### config.mk
export PLATFORM = ihp-sg13g2
export DESIGN_NAME = mc_controller_flat
export DESIGN_NICKNAME = d
export VERILOG_FILES = /design/src/rtl/mc_ctrl_pkg.sv /design/src/rtl/mc_controller_if.sv /design/src/rtl/cond_logic.sv /design/src/rtl/mc_controller.sv /design/src/flat_wrapper.sv
export SDC_FILE = /design/constraint.sdc
export NUM_CORES = 1
export LEC_CHECK = 0
export ABC_CLOCK_PERIOD_IN_PS = 1000
export BUFFER_PORTS_ARGS = -buffer_cell sg13g2_buf_2
export CORE_MARGIN = 30
export CORE_UTILIZATION = 50
export CTS_CLUSTER_DIAMETER = 120
export CTS_CLUSTER_SIZE = 5
export DETAILED_ROUTE_END_ITERATION = 12
export HOLD_SLACK_MARGIN = 0.06
export PLACE_DENSITY = 0.82
export SYNTH_ARGS = -nofsm -noshare
export SYNTH_HDL_FRONTEND = slang
export SYNTH_SLANG_ARGS = --single-unit
### constraint.sdc
create_clock -name clk -period 1 [get_ports clk]
set_input_delay 0.05 -clock clk [delete_from_list [all_inputs] [get_ports clk]]
set_output_delay 0.05 -clock clk [all_outputs]
set_load 0.1 [all_outputs]
### src/rtl/mc_ctrl_pkg.sv
// Shared encodings for the multicycle ARM controller: FSM states, mux selects,
// ALU control codes, op/cond constants and the per-state Moore control vector.
package mc_ctrl_pkg;

    localparam int unsigned FLAGS_W  = 4;
    localparam int unsigned SEL_W    = 2;
    localparam int unsigned ALUCTL_W = 3;
    localparam int unsigned FUNCT_W  = 6;
    localparam int unsigned COND_W   = 4;

    typedef enum logic [3:0] {
        S_FETCH,
        S_DECODE,
        S_MEMADR,
        S_MEMREAD,
        S_MEMWB,
        S_MEMWRITE,
        S_EXECUTER,
        S_EXECUTEI,
        S_ALUWB,
        S_BRANCH,
        S_UNKNOWN
    } state_t;

    localparam logic [ALUCTL_W-1:0] ALU_ADD = 3'b000;
    localparam logic [ALUCTL_W-1:0] ALU_SUB = 3'b001;
    localparam logic [ALUCTL_W-1:0] ALU_AND = 3'b010;
    localparam logic [ALUCTL_W-1:0] ALU_ORR = 3'b011;

    localparam logic [SEL_W-1:0] SRCA_REG = 2'b00;
    localparam logic [SEL_W-1:0] SRCA_PC  = 2'b01;

    localparam logic [SEL_W-1:0] SRCB_REG  = 2'b00;
    localparam logic [SEL_W-1:0] SRCB_IMM  = 2'b01;
    localparam logic [SEL_W-1:0] SRCB_FOUR = 2'b10;

    localparam logic [SEL_W-1:0] RES_ALUOUT    = 2'b00;
    localparam logic [SEL_W-1:0] RES_DATA      = 2'b01;
    localparam logic [SEL_W-1:0] RES_ALURESULT = 2'b10;

    localparam logic [1:0] OP_DP  = 2'b00;
    localparam logic [1:0] OP_MEM = 2'b01;
    localparam logic [1:0] OP_BR  = 2'b10;
    localparam logic [1:0] OP_NOP = 2'b11;

    localparam logic [COND_W-1:0] COND_EQ = 4'b0000;
    localparam logic [COND_W-1:0] COND_NE = 4'b0001;
    localparam logic [COND_W-1:0] COND_CS = 4'b0010;
    localparam logic [COND_W-1:0] COND_CC = 4'b0011;
    localparam logic [COND_W-1:0] COND_MI = 4'b0100;
    localparam logic [COND_W-1:0] COND_PL = 4'b0101;
    localparam logic [COND_W-1:0] COND_VS = 4'b0110;
    localparam logic [COND_W-1:0] COND_VC = 4'b0111;
    localparam logic [COND_W-1:0] COND_HI = 4'b1000;
    localparam logic [COND_W-1:0] COND_LS = 4'b1001;
    localparam logic [COND_W-1:0] COND_GE = 4'b1010;
    localparam logic [COND_W-1:0] COND_LT = 4'b1011;
    localparam logic [COND_W-1:0] COND_GT = 4'b1100;
    localparam logic [COND_W-1:0] COND_LE = 4'b1101;
    localparam logic [COND_W-1:0] COND_AL = 4'b1110;

    typedef struct packed {
        logic             ir_write;
        logic             next_pc;
        logic             reg_w;
        logic             mem_w;
        logic             branch;
        logic             alu_op;
        logic             adr_src;
        logic [SEL_W-1:0] alu_src_a;
        logic [SEL_W-1:0] alu_src_b;
        logic [SEL_W-1:0] result_src;
    } ctl_t;

    // Moore control vector for a state; anything not set stays 0.
    function automatic ctl_t state_ctl(input state_t s);
        ctl_t c;
        c = '0;
        case (s)
            S_FETCH: begin
                c.ir_write   = 1'b1;
                c.next_pc    = 1'b1;
                c.alu_src_a  = SRCA_PC;
                c.alu_src_b  = SRCB_FOUR;
                c.result_src = RES_ALURESULT;
            end
            S_DECODE: begin
                c.alu_src_a  = SRCA_PC;
                c.alu_src_b  = SRCB_FOUR;
                c.result_src = RES_ALURESULT;
            end
            S_MEMADR: begin
                c.alu_src_a = SRCA_REG;
                c.alu_src_b = SRCB_IMM;
            end
            S_MEMREAD: begin
                c.adr_src    = 1'b1;
                c.result_src = RES_ALUOUT;
            end
            S_MEMWB: begin
                c.result_src = RES_DATA;
                c.reg_w      = 1'b1;
            end
            S_MEMWRITE: begin
                c.adr_src    = 1'b1;
                c.result_src = RES_ALUOUT;
                c.mem_w      = 1'b1;
            end
            S_EXECUTER: begin
                c.alu_src_b = SRCB_REG;
                c.alu_op    = 1'b1;
            end
            S_EXECUTEI: begin
                c.alu_src_b = SRCB_IMM;
                c.alu_op    = 1'b1;
            end
            S_ALUWB: begin
                c.result_src = RES_ALUOUT;
                c.reg_w      = 1'b1;
            end
            S_BRANCH: begin
                c.alu_src_b  = SRCB_IMM;
                c.result_src = RES_ALURESULT;
                c.branch     = 1'b1;
            end
            default: ;
        endcase
        return c;
    endfunction

endpackage

### src/rtl/mc_controller_if.sv
// Controller <-> datapath bundle: instruction field and ALU flags in, enables
// and mux selects out. master = controller side, slave = datapath side.
interface mc_controller_if;
    import mc_ctrl_pkg::*;

    logic [31:12]         Instr;
    logic [FLAGS_W-1:0]   ALUFlags;
    logic                 PCWrite;
    logic                 MemWrite;
    logic                 RegWrite;
    logic                 IRWrite;
    logic                 AdrSrc;
    logic [SEL_W-1:0]     RegSrc;
    logic [SEL_W-1:0]     ALUSrcA;
    logic [SEL_W-1:0]     ALUSrcB;
    logic [SEL_W-1:0]     ResultSrc;
    logic [SEL_W-1:0]     ImmSrc;
    logic [ALUCTL_W-1:0]  ALUControl;

    modport master (
        input  Instr, ALUFlags,
        output PCWrite, MemWrite, RegWrite, IRWrite, AdrSrc, RegSrc,
               ALUSrcA, ALUSrcB, ResultSrc, ImmSrc, ALUControl
    );

    modport slave (
        output Instr, ALUFlags,
        input  PCWrite, MemWrite, RegWrite, IRWrite, AdrSrc, RegSrc,
               ALUSrcA, ALUSrcB, ResultSrc, ImmSrc, ALUControl
    );
endinterface

### src/rtl/cond_logic.sv
// NZCV flag register, condition-code evaluation and write-strobe gating for
// the multicycle controller.
module cond_logic
    import mc_ctrl_pkg::*;
(
    input  logic               clk,
    input  logic               reset,
    input  logic [COND_W-1:0]  cond,
    input  logic [FLAGS_W-1:0] alu_flags,
    input  logic [1:0]         flag_w,
    input  logic               capture,
    input  logic               next_pc,
    input  logic               branch,
    input  logic               reg_w,
    input  logic               mem_w,
    input  logic               rd_is_pc,
    output logic               pc_write,
    output logic               reg_write,
    output logic               mem_write
);

    logic [FLAGS_W-1:0] flags_q;
    logic               condex;
    logic               condex_q;
    logic               n, z, c, v;

    assign {n, z, c, v} = flags_q;

    always_comb begin
        condex = 1'b0;
        case (cond)
            COND_EQ: condex = z;
            COND_NE: condex = ~z;
            COND_CS: condex = c;
            COND_CC: condex = ~c;
            COND_MI: condex = n;
            COND_PL: condex = ~n;
            COND_VS: condex = v;
            COND_VC: condex = ~v;
            COND_HI: condex = c & ~z;
            COND_LS: condex = ~c | z;
            COND_GE: condex = (n == v);
            COND_LT: condex = (n != v);
            COND_GT: condex = ~z & (n == v);
            COND_LE: condex = z | (n != v);
            COND_AL: condex = 1'b1;
            default: condex = 1'b0;
        endcase
    end

    // condex is frozen at the end of DECODE; flags only move when that instruction executes.
    always_ff @(posedge clk) begin
        if (!reset) begin
            flags_q  <= '0;
            condex_q <= 1'b0;
        end else begin
            if (capture)
                condex_q <= condex;
            if (flag_w[1] && condex_q)
                flags_q[3:2] <= alu_flags[3:2];
            if (flag_w[0] && condex_q)
                flags_q[1:0] <= alu_flags[1:0];
        end
    end

    assign reg_write = reset & reg_w & condex_q;
    assign mem_write = reset & mem_w & condex_q;
    assign pc_write  = reset & (next_pc | ((branch | (reg_w & rd_is_pc)) & condex_q));

endmodule

### src/rtl/mc_controller.sv
// Multicycle ARM control unit: Moore main FSM, ALU decoder and condition unit.
// Optional `MC_CTRL_CMP_EN adds CMP (cmd 1010) as a flag-only SUB that skips ALUWB.
module mc_controller
    import mc_ctrl_pkg::*;
(
    input  logic           clk,
    input  logic           reset,
    mc_controller_if.master bus
);

    state_t              state_q;
    state_t              state_d;
    ctl_t                ctl_q;
    logic [1:0]          op;
    logic [FUNCT_W-1:0]  funct;
    logic [3:0]          cmd;
    logic [ALUCTL_W-1:0] alu_control;
    logic [1:0]          flag_w;
    logic                no_write;
    logic                unused_rn;

    assign op        = bus.Instr[27:26];
    assign funct     = bus.Instr[25:20];
    assign cmd       = funct[4:1];
    assign unused_rn = ^bus.Instr[19:16];

    // ALU decoder: only active in the execute states.
    always_comb begin
        alu_control = ALU_ADD;
        flag_w      = 2'b00;
        no_write    = 1'b0;
        if (ctl_q.alu_op) begin
            case (cmd)
                4'b0100: alu_control = ALU_ADD;
                4'b0010: alu_control = ALU_SUB;
                4'b0000: alu_control = ALU_AND;
                4'b1100: alu_control = ALU_ORR;
`ifdef MC_CTRL_CMP_EN
                4'b1010: begin
                    alu_control = ALU_SUB;
                    no_write    = 1'b1;
                end
`endif
                default: alu_control = ALU_ADD;
            endcase
            flag_w[1] = funct[0];
            flag_w[0] = funct[0] & ((alu_control == ALU_ADD) | (alu_control == ALU_SUB));
        end
    end

    always_comb begin
        state_d = S_FETCH;
        case (state_q)
            S_FETCH:  state_d = S_DECODE;
            S_DECODE: begin
                case (op)
                    OP_MEM:  state_d = S_MEMADR;
                    OP_DP:   state_d = funct[5] ? S_EXECUTEI : S_EXECUTER;
                    OP_BR:   state_d = S_BRANCH;
                    default: state_d = S_FETCH;
                endcase
            end
            S_MEMADR:   state_d = funct[0] ? S_MEMREAD : S_MEMWRITE;
            S_MEMREAD:  state_d = S_MEMWB;
            S_EXECUTER,
            S_EXECUTEI: state_d = no_write ? S_FETCH : S_ALUWB;
            default:    state_d = S_FETCH;
        endcase
    end

    // Control vector is registered together with the state it belongs to.
    always_ff @(posedge clk) begin
        if (!reset) begin
            state_q <= S_FETCH;
            ctl_q   <= state_ctl(S_FETCH);
        end else begin
            state_q <= state_d;
            ctl_q   <= state_ctl(state_d);
        end
    end

    cond_logic u_cond_logic (
        .clk       (clk),
        .reset     (reset),
        .cond      (bus.Instr[31:28]),
        .alu_flags (bus.ALUFlags),
        .flag_w    (flag_w),
        .capture   (state_q == S_DECODE),
        .next_pc   (ctl_q.next_pc),
        .branch    (ctl_q.branch),
        .reg_w     (ctl_q.reg_w),
        .mem_w     (ctl_q.mem_w),
        .rd_is_pc  (bus.Instr[15:12] == 4'hF),
        .pc_write  (bus.PCWrite),
        .reg_write (bus.RegWrite),
        .mem_write (bus.MemWrite)
    );

    assign bus.IRWrite    = reset & ctl_q.ir_write;
    assign bus.AdrSrc     = ctl_q.adr_src;
    assign bus.ALUSrcA    = ctl_q.alu_src_a;
    assign bus.ALUSrcB    = ctl_q.alu_src_b;
    assign bus.ResultSrc  = ctl_q.result_src;
    assign bus.ImmSrc     = op;
    assign bus.RegSrc     = {op == OP_MEM, op == OP_BR};
    assign bus.ALUControl = alu_control;

endmodule

### src/flat_wrapper.sv
// flat-port wrapper written by rule: the top's interface ports become plain ports
module mc_controller_flat import mc_ctrl_pkg::*;
  (clk, reset, bus_Instr, bus_ALUFlags, bus_PCWrite, bus_MemWrite, bus_RegWrite, bus_IRWrite, bus_AdrSrc, bus_RegSrc, bus_ALUSrcA, bus_ALUSrcB, bus_ResultSrc, bus_ImmSrc, bus_ALUControl);
  mc_controller_if bus_i ();
  input  logic clk;
  input  logic reset;
  input wire logic [$bits(bus_i.Instr)-1:0] bus_Instr;
  input wire logic [$bits(bus_i.ALUFlags)-1:0] bus_ALUFlags;
  output wire logic [$bits(bus_i.PCWrite)-1:0] bus_PCWrite;
  output wire logic [$bits(bus_i.MemWrite)-1:0] bus_MemWrite;
  output wire logic [$bits(bus_i.RegWrite)-1:0] bus_RegWrite;
  output wire logic [$bits(bus_i.IRWrite)-1:0] bus_IRWrite;
  output wire logic [$bits(bus_i.AdrSrc)-1:0] bus_AdrSrc;
  output wire logic [$bits(bus_i.RegSrc)-1:0] bus_RegSrc;
  output wire logic [$bits(bus_i.ALUSrcA)-1:0] bus_ALUSrcA;
  output wire logic [$bits(bus_i.ALUSrcB)-1:0] bus_ALUSrcB;
  output wire logic [$bits(bus_i.ResultSrc)-1:0] bus_ResultSrc;
  output wire logic [$bits(bus_i.ImmSrc)-1:0] bus_ImmSrc;
  output wire logic [$bits(bus_i.ALUControl)-1:0] bus_ALUControl;
  assign bus_i.Instr = bus_Instr;
  assign bus_i.ALUFlags = bus_ALUFlags;
  assign bus_PCWrite = bus_i.PCWrite;
  assign bus_MemWrite = bus_i.MemWrite;
  assign bus_RegWrite = bus_i.RegWrite;
  assign bus_IRWrite = bus_i.IRWrite;
  assign bus_AdrSrc = bus_i.AdrSrc;
  assign bus_RegSrc = bus_i.RegSrc;
  assign bus_ALUSrcA = bus_i.ALUSrcA;
  assign bus_ALUSrcB = bus_i.ALUSrcB;
  assign bus_ResultSrc = bus_i.ResultSrc;
  assign bus_ImmSrc = bus_i.ImmSrc;
  assign bus_ALUControl = bus_i.ALUControl;
  mc_controller u_core (.clk(clk), .reset(reset), .bus(bus_i));
endmodule
==> qor.txt, run 1 <==
status: finished, final reports clean
Die X: 123 microns
Fmax: 1020 MHz
final hold vios: 0
Max-slew headroom: 0.910
top post-synthesis cells by count: dfrbpq_1, inv_1, buf_1, nor3_1, nor2_1
largest net degree at the start of global routing: 9
H-tree levels: 2
Syn. warnings: 1
clk sinks: 19
post-route antenna net violation count: 0
largest area contributor in the netlist: dfrbpq_1
cell with the most instances after synthesis: dfrbpq_1
CP Launch Type: input port
worst-path cell chain: dlygate4sd3_1 > buf_2 > nand2b_2 > nor3_1 > a22oi_1 > o21ai_1 > a221oi_1
DRT Wirelength: 4410 microns
Worst Tran Pin Value: 226 ps
slowest cell on the critical path: dlygate4sd3_1
vias in the first global route: 995
n_taps: 0
wire length per cell: 23.2 microns
Final setup viols: 0
Initial Utilization: 0.521
internal reg-to-reg setup slack: 50 ps
critical path type: in -> reg
Rows: 16
total track usage: 0.0403
Syn-to-layout area delta: 31.0%
register area share after synthesis: 0.474
Worst Path Required: 1070 ps
maxcap violations: 0
max-fanout violation count: 0
Vias per Instance: 5.07
Worst setup EP type: flip-flop
clk root buf: buf_2
via count: 963
First-pass DRT Iterations: 4
fin crit period: 980 ps
share of post-route cells with drive strength above 1: 0.274
cells after synthesis: 127
Core ar.: 3770 sq um
Buf+Inv Stages, Crit Path: 2
CTS tree: done
DRC viols: 0
max incr delay on CP: 370 ps
die area: 15,100 sq um
max-slew violations: 0
Max IR drop VDD: 4.79 mV
worst skew pair latency: 190 ps
hold crit path type: in -> reg
Port Buf Inserts: 37
initial DRC count: 52
grt ovf: 0
IO Pins: 44
critical path peak fanout: 8
initial antenna violation count: 0
global-route wire length before repair: 6650 microns
pwr dens: 648 nW/um^2
crit path DAT: 1050 ps
top_reg_cell synth: dfrbpq_1
CP top delay family: buffers and inverters
ANT cells: 0
Clk pin slew, worst setup/hold paths: 60 ps
fin worst setup slack: 20.5 ps
leading post-synthesis cells by cell area: dfrbpq_1, mux2_1, nor3_1
routability congestion estimate: 0.560
Period Utilization, post-route: 0.980
die height: 123 microns
Avg Inst Size Synth: 15.5 sq um
flops & latches, synth: 19
Yosys top cell area share: 0.474
Yosys cell types: 29
CTS buffer count: 5
Place WS: 70.2 ps
Post-Syn Area: 1960 sq um
Design Area, Final: 2570 sq um
final net count: 217
P_leak: 0.0884 uW
DP Area: 2400 sq um
Clock Skews: 5.21 ps
clock buffer depth: 2
DPL Wire Length: 3660 microns
[final timing paths]
kind,start,to,depth (start not counted)
min reg2reg,u_core.u_cond_logic.flags_q[0]$_SDFFE_PN0P_,u_core.u_cond_logic.flags_q[0]$_SDFFE_PN0P_,2
min,reset,u_core.bus.ResultSrc[0]$_SDFF_PN0_,3
max,bus_Instr[14],u_core.bus.ALUSrcB[0]$_SDFF_PN0_,7
max reg2reg,u_core.u_cond_logic.flags_q[3]$_SDFFE_PN0P_,u_core.u_cond_logic.condex_q$_SDFFE_PN0P_,5
[power by group]
group	internal, uW	switching, uW
clock network	102	158
logic	103	230
registers	1060	16.8
total	1260	404
[through the flow]
step	std cells	total power (uW)	hold slack, ps	TNS (ps)	utilization
2_1_floorplan	146	1330	103	0	-
3_3_place_gp	176	1390	198	0	0.637
3_5_place_dp	176	1400	201	0	0.637
4_1_cts	187	1670	88.8	0	0.672
5_1_grt	190	1720	94.1	-4.50	0.682
6_report	190	1670	97.0	0	0.682
[flip-flops by register name, indices dropped and copies added, names as in the netlist]
register                      count
u_core.ctl_q                      5
u_core.u_cond_logic.flags_q       4
u_core.bus.AdrSrc                 1
u_core.bus.ALUSrcB                1
u_core.state_q                    4
u_core.u_cond_logic.condex_q      1
u_core.bus.ALUSrcA                1
u_core.bus.ResultSrc              2
[metal layers]
metal	track usage	vias to the layer above	routed length [microns]
Metal5	0	-	0
Metal4	0	0	68
Metal3	0.0593	10	1810
Metal2	0.107	417	2540
Metal1	-	536	-
[cell type report]
class                   count  area, sq um
clock buffers               5         45.4
clock inverters             1         5.44
fillers                   197         1200
inverters                  11         65.3
multi-input cells          83          885
flip-flops and latches     19          934
tie cells                  21          152
repair buffers             50          486
[cell families after synthesis]
group                     Yosys count  synth area share
muxes                               5            0.0462
other                               2           0.00739
xor gates and xnor gates            5            0.0369
buffers and inverters              23            0.0803
AOI/OAI and AO/OA                  20             0.106
and+or+nand+nor                    53             0.249
DFF                                19             0.474
[tightest hold or removal path, stage by stage]
cell and delay, ps:
buf_2 90, nand2_1 70, nor3_1 40
[layout by cell type (no fill, tap or decap), types with 5 or more instances in the layout]
master         Yosys  final
buf_1              9      8
dlygate4sd3_1      0      5
o21ai_1            5      5
nor3_1             9      8
dfrbpq_1          19     17
nand2_1            6      5
tiehi              1     19
nor2_1             8      8
inv_1             10     11
nor2b_1            5      5
buf_2              3     40
nand2b_1           7      7
a21oi_1            7      7
mux2_1             5      5
[repair_timing]
action,4_1_cts,5_1_grt
resized for setup,0,5
endpoints found under the hold margin,5,0
hold buffers,5,0
setup endpoints to repair,0,6
setup buffers,0,3
(Power assumes the default switching activity.)
==> run 2, diff against run 1 <==
- ABC_CLOCK_PERIOD_IN_PS: 1000 -> 1200
- CORE_AREA: default -> 30 30 93 96
- CORE_MARGIN: 30 -> default
- CORE_UTILIZATION: 50 -> default
- DIE_AREA: default -> 0 0 123 126
- PLACE_DENSITY: 0.82 -> 0.83
- RECOVER_POWER: default -> 100
- clock period: 1 -> 1.2 ns (I/O delays scaled with it)
==> run 2 against run 1 <==
Worst setup slack improved by 86 ps. Clock power fell by 19%. Critical path depth is 3 lower. Critical endpoint is now bus_RegSrc[1]. Largest cell class unchanged.
==> qor.txt, run 2 (synthesis results as in run 1) <==
DRC viols: 0
maxcap violations: 0
Switching Share: 0.239
Port Buf Inserts: 37
most common cell after layout, fill and taps aside: buf_2
fin crit period: 1090 ps
critical path type: in -> out
die area: 15,500 sq um
grt ovf: 0
IO Pins: 44
most frequent cells in the layout: buf_2, buf_1, dfrbpq_1, tiehi, inv_1
routability congestion estimate: 0.552
Final setup viols: 0
Net Sw Power: 327 uW
CP Launch Type: input port
filler instances: 235
Core ar.: 4010 sq um
clk sinks: 19
First-pass DRT Iterations: 4
DRT Wirelength: 4310 microns
max-fanout violation count: 0
clock buffer depth: 2
RSZ-0062 raised after global routing: no
Period Utilization, post-route: 0.911
hold crit path type: in -> reg
Biggest register: u_core.ctl_q
initial DRC count: 44
crit path DAT: 1030 ps
worst skew pair latency: 190 ps
Place WS: 251 ps
Worst Tran Pin Value: 433 ps
Largest register FFs: 5
Clk pin slew, worst setup/hold paths: 50 ps
Die X: 123 microns
Clock Skews: 4.78 ps
vias in the first global route: 943
Max-slew headroom: 0.827
Initial Utilization: 0.490
total track usage: 0.0388
pwr dens: 555 nW/um^2
ANT cells: 0
share of post-route cells with drive strength above 1: 0.158
Combinational Power Share: 0.191
DPL Wire Length: 3650 microns
Vias per Instance: 5.24
fin worst setup slack: 106 ps
P_leak: 0.106 uW
initial antenna violation count: 0
post-route antenna net violation count: 0
Syn-to-layout area delta: 25.3%
largest net degree at the start of global routing: 9
Largest regs: u_core.ctl_q: 5 flops, u_core.state_q: 4 flops, u_core.u_cond_logic.flags_q: 4 flops
total negative slack: 0 ps
final net count: 211
Multi-input gate area: 871 sq um
die height: 126 microns
part of the power in registers: 0.655
max-slew violations: 0
n_taps: 0
buffer count from post-CTS setup fixing: 0
via count: 965
Rows: 17
final hold vios: 0
wire length per cell: 23.4 microns
Worst Path Required: 1140 ps
critical path peak fanout: 8
FF+latch area: 931 sq um
Max IR drop VDD: 3.00 mV
Pint: 1040 uW
Fmax: 914 MHz
clk root buf: buf_2
global-route wire length before repair: 6390 microns
Worst setup EP type: primary output
CTS tree: done
H-tree levels: 2
Clk network pwr share: 0.155
CTS buffer count: 5
status: finished, final reports clean
## run 2: critical path, stage by stage
cell and delay (ps):
dlygate4sd3_1 340, buf_1 140, nor2b_1 130, buf_1 360
## run 2: per-layer routing
metal / track usage / vias up / routed length [microns]
Metal1: - / 526 / -
Metal2: 0.103 / 403 / 2340
Metal3: 0.0540 / 36 / 1700
Metal4: 0.00478 / 0 / 269
Metal5: 0 / - / 0
## run 2: power groups by stage
stage          logic, uW  clock network (uW)  registers [uW]
3_5_place_dp         259                   0             909
5_1_grt              279                 247             895
3_3_place_gp         253                   0             908
6_report             260                 211             895
4_1_cts              268                 221             895
2_1_floorplan        198                   0             906
## run 2: worst paths after layout
path	from	slack, ps	endpoint	cells past startpoint
max	bus_Instr[14]	110	bus_RegSrc[1]	4
max reg2reg	u_core.state_q[3]$_SDFF_PN0_	180	u_core.bus.ALUSrcB[0]$_SDFF_PN0_	5
min reg2reg	u_core.state_q[3]$_SDFF_PN0_	330	u_core.state_q[3]$_SDFF_PN0_	1
min	reset	120	u_core.bus.ResultSrc[0]$_SDFF_PN0_	3
## run 2: layout make-up
cell class	count	area share
Multi-Input combinational cell	83	0.354
Sequential cell	19	0.378
Timing Repair Buffer	44	0.159
Clock buffer	5	0.0184
Inverter	11	0.0265
Tie cell	21	0.0619
Clock inverter	1	0.00221
## run 2: per-stage QoR
step / utilization / total power, uW / std cells / cell area (sq um) / hold WS (ps)
2_1_floorplan: - / 1100 / 146 / 2120 / 113
3_3_place_gp: 0.595 / 1160 / 174 / 2390 / 204
3_5_place_dp: 0.595 / 1170 / 174 / 2390 / 205
4_1_cts: 0.624 / 1380 / 184 / 2500 / 70.2
5_1_grt: 0.614 / 1420 / 184 / 2460 / 110
6_report: 0.614 / 1370 / 184 / 2460 / 122
## run 2: repair_timing
action	CTS	global route
hold buffers	4	0
hold endpoints to repair	4	0
resized for setup	0	0
==> run 3, diff against run 2 <==
- BUFFER_PORTS_ARGS: -buffer_cell sg13g2_buf_2 -> default
- DONT_BUFFER_PORTS: default -> 1
- PLACE_DENSITY: 0.83 -> 0.7
==> run 3 against run 2 <==
Fmax up 2.9%. Via count down 8.5%. Global-route usage down 0.11 points. Non-clock buffer count down 27. Clock skew about the same. Wire length down 7.9%. Cell area down 7.0%. Final cell count down 15%. Sequential share of layout area up 2.8 points.
==> qor.txt, run 3 (synthesis results as in run 1) <==
Max IR drop VDD: 1.75 mV
Core ar.: 4010 sq um
ANT cells: 0
initial DRC count: 36
P_leak: 0.117 uW
Worst setup EP type: primary output
Critical Path Source: bus_Instr[15]
maxcap violations: 0
DPL Wire Length: 3130 microns
Largest regs: u_core.ctl_q: 5 flops, u_core.state_q: 4 flops, u_core.u_cond_logic.flags_q: 4 flops
First-pass DRT Iterations: 4
HP Start: bus_Instr[19]
status: finished, final reports clean
routability congestion estimate: 0.532
final hold vios: 0
share of post-route cells with drive strength above 1: 0.0701
most frequent cells in the layout: dfrbpq_1, tiehi, inv_1
Period Utilization, post-route: 0.886
die height: 126 microns
CTS tree: done
clk root buf: buf_2
fin crit period: 1060 ps
Clock Skews: 4.65 ps
clk sinks: 19
Clk pin slew, worst setup/hold paths: 50 ps
WL Metal3: 1760 microns
die area: 15,500 sq um
DRC viols: 0
n_taps: 0
Vias per Instance: 5.62
Initial Utilization: 0.490
FF-to-FF Start: u_core.state_q[3]$_SDFF_PN0_
Die X: 123 microns
wire length per cell: 25.3 microns
H-tree levels: 2
initial antenna violation count: 0
final hold slack: 102 ps
total track usage: 0.0377
global-route wire length before repair: 6220 microns
Largest register FFs: 5
Max-slew headroom: 0.826
Design Area, Final: 2290 sq um
hold crit path type: in -> reg
max-slew violations: 0
via count: 883
WL Metal4: 54 microns
critical path type: in -> out
RSZ-0062 raised after global routing: no
total negative slack: 0 ps
final net count: 184
PostCTS Resize Cnt: 0
pwr dens: 582 nW/um^2
critical path peak fanout: 6
max-fanout violation count: 0
Worst Path Required: 1140 ps
Worst Tran Pin Value: 436 ps
post-route antenna net violation count: 0
crit path DAT: 1000 ps
CP Launch Type: input port
Final Util: 0.571
DP Area: 2090 sq um
grt ovf: 0
largest net degree at the start of global routing: 8
Port Buf Inserts: 0
Rows: 17
filler instances: 222
wire length on Metal2: 2150 microns
Final setup viols: 0
clock buffer depth: 2
Syn-to-layout area delta: 16.5%
CTS buffer count: 5
Biggest register: u_core.ctl_q
IO Pins: 44
vias in the first global route: 912
worst skew pair latency: 190 ps
DRT Wirelength: 3970 microns
Fmax: 941 MHz
==> run 3: report_power, final <==
group | switching (uW) | total (uW) | internal (uW)
logic | 131 | 193 | 62.0
clock network | 131 | 217 | 85.2
registers | 40.3 | 923 | 882
total | 302 | 1330 | 1030
==> run 3: metal layers <==
metal	global-route usage	vias up	part of all wire
Metal1	-	471	-
Metal2	0.0998	398	0.54
Metal3	0.0558	14	0.44
Metal4	0.000896	0	0.014
Metal5	0	-	0
==> run 3: per-stage QoR <==
step           worst slack [ps]  power, uW  cells
3_5_place_dp                254       1110    141
4_1_cts                     165       1340    156
5_1_grt                    56.9       1390    157
6_report                    137       1330    157
2_1_floorplan               137       1100    146
3_3_place_gp                263       1100    141
==> run 3: timing repair <==
| action | in CTS | in global routing |
|---|---|---|
| hold endpoints to repair | 16 | 1 |
| setup buffers | 0 | 0 |
| hold buffers | 9 | 1 |
==> run 3: worst max-delay path, stage by stage <==
cell and delay, ps:
dlygate4sd3_1 410, nand2b_1 160, inv_1 370
==> run 3: path summary, 6_finish.rpt <==
| path | endpoint | slack, ps | cells past startpoint |
|---|---|---|---|
| max | bus_RegSrc[0] | 140 | 3 |
| min | u_core.u_cond_logic.condex_q$_SDFFE_PN0P_ | 100 | 3 |
| max reg2reg | u_core.bus.ALUSrcB[0]$_SDFF_PN0_ | 220 | 5 |
| min reg2reg | u_core.ctl_q[10]$_SDFF_PN0_ | 330 | 1 |
==> run 3: layout make-up <==
| type | instances | area, sq um | share of cell area |
|---|---|---|---|
| inverters | 11 | 65.3 | 0.0285 |
| clock inverters | 1 | 5.44 | 0.00238 |
| tie cells | 21 | 152 | 0.0666 |
| multi-input cells | 83 | 875 | 0.382 |
| clock buffers | 5 | 45.4 | 0.0198 |
| repair buffers | 17 | 216 | 0.0943 |
| flip-flops and latches | 19 | 931 | 0.406 |
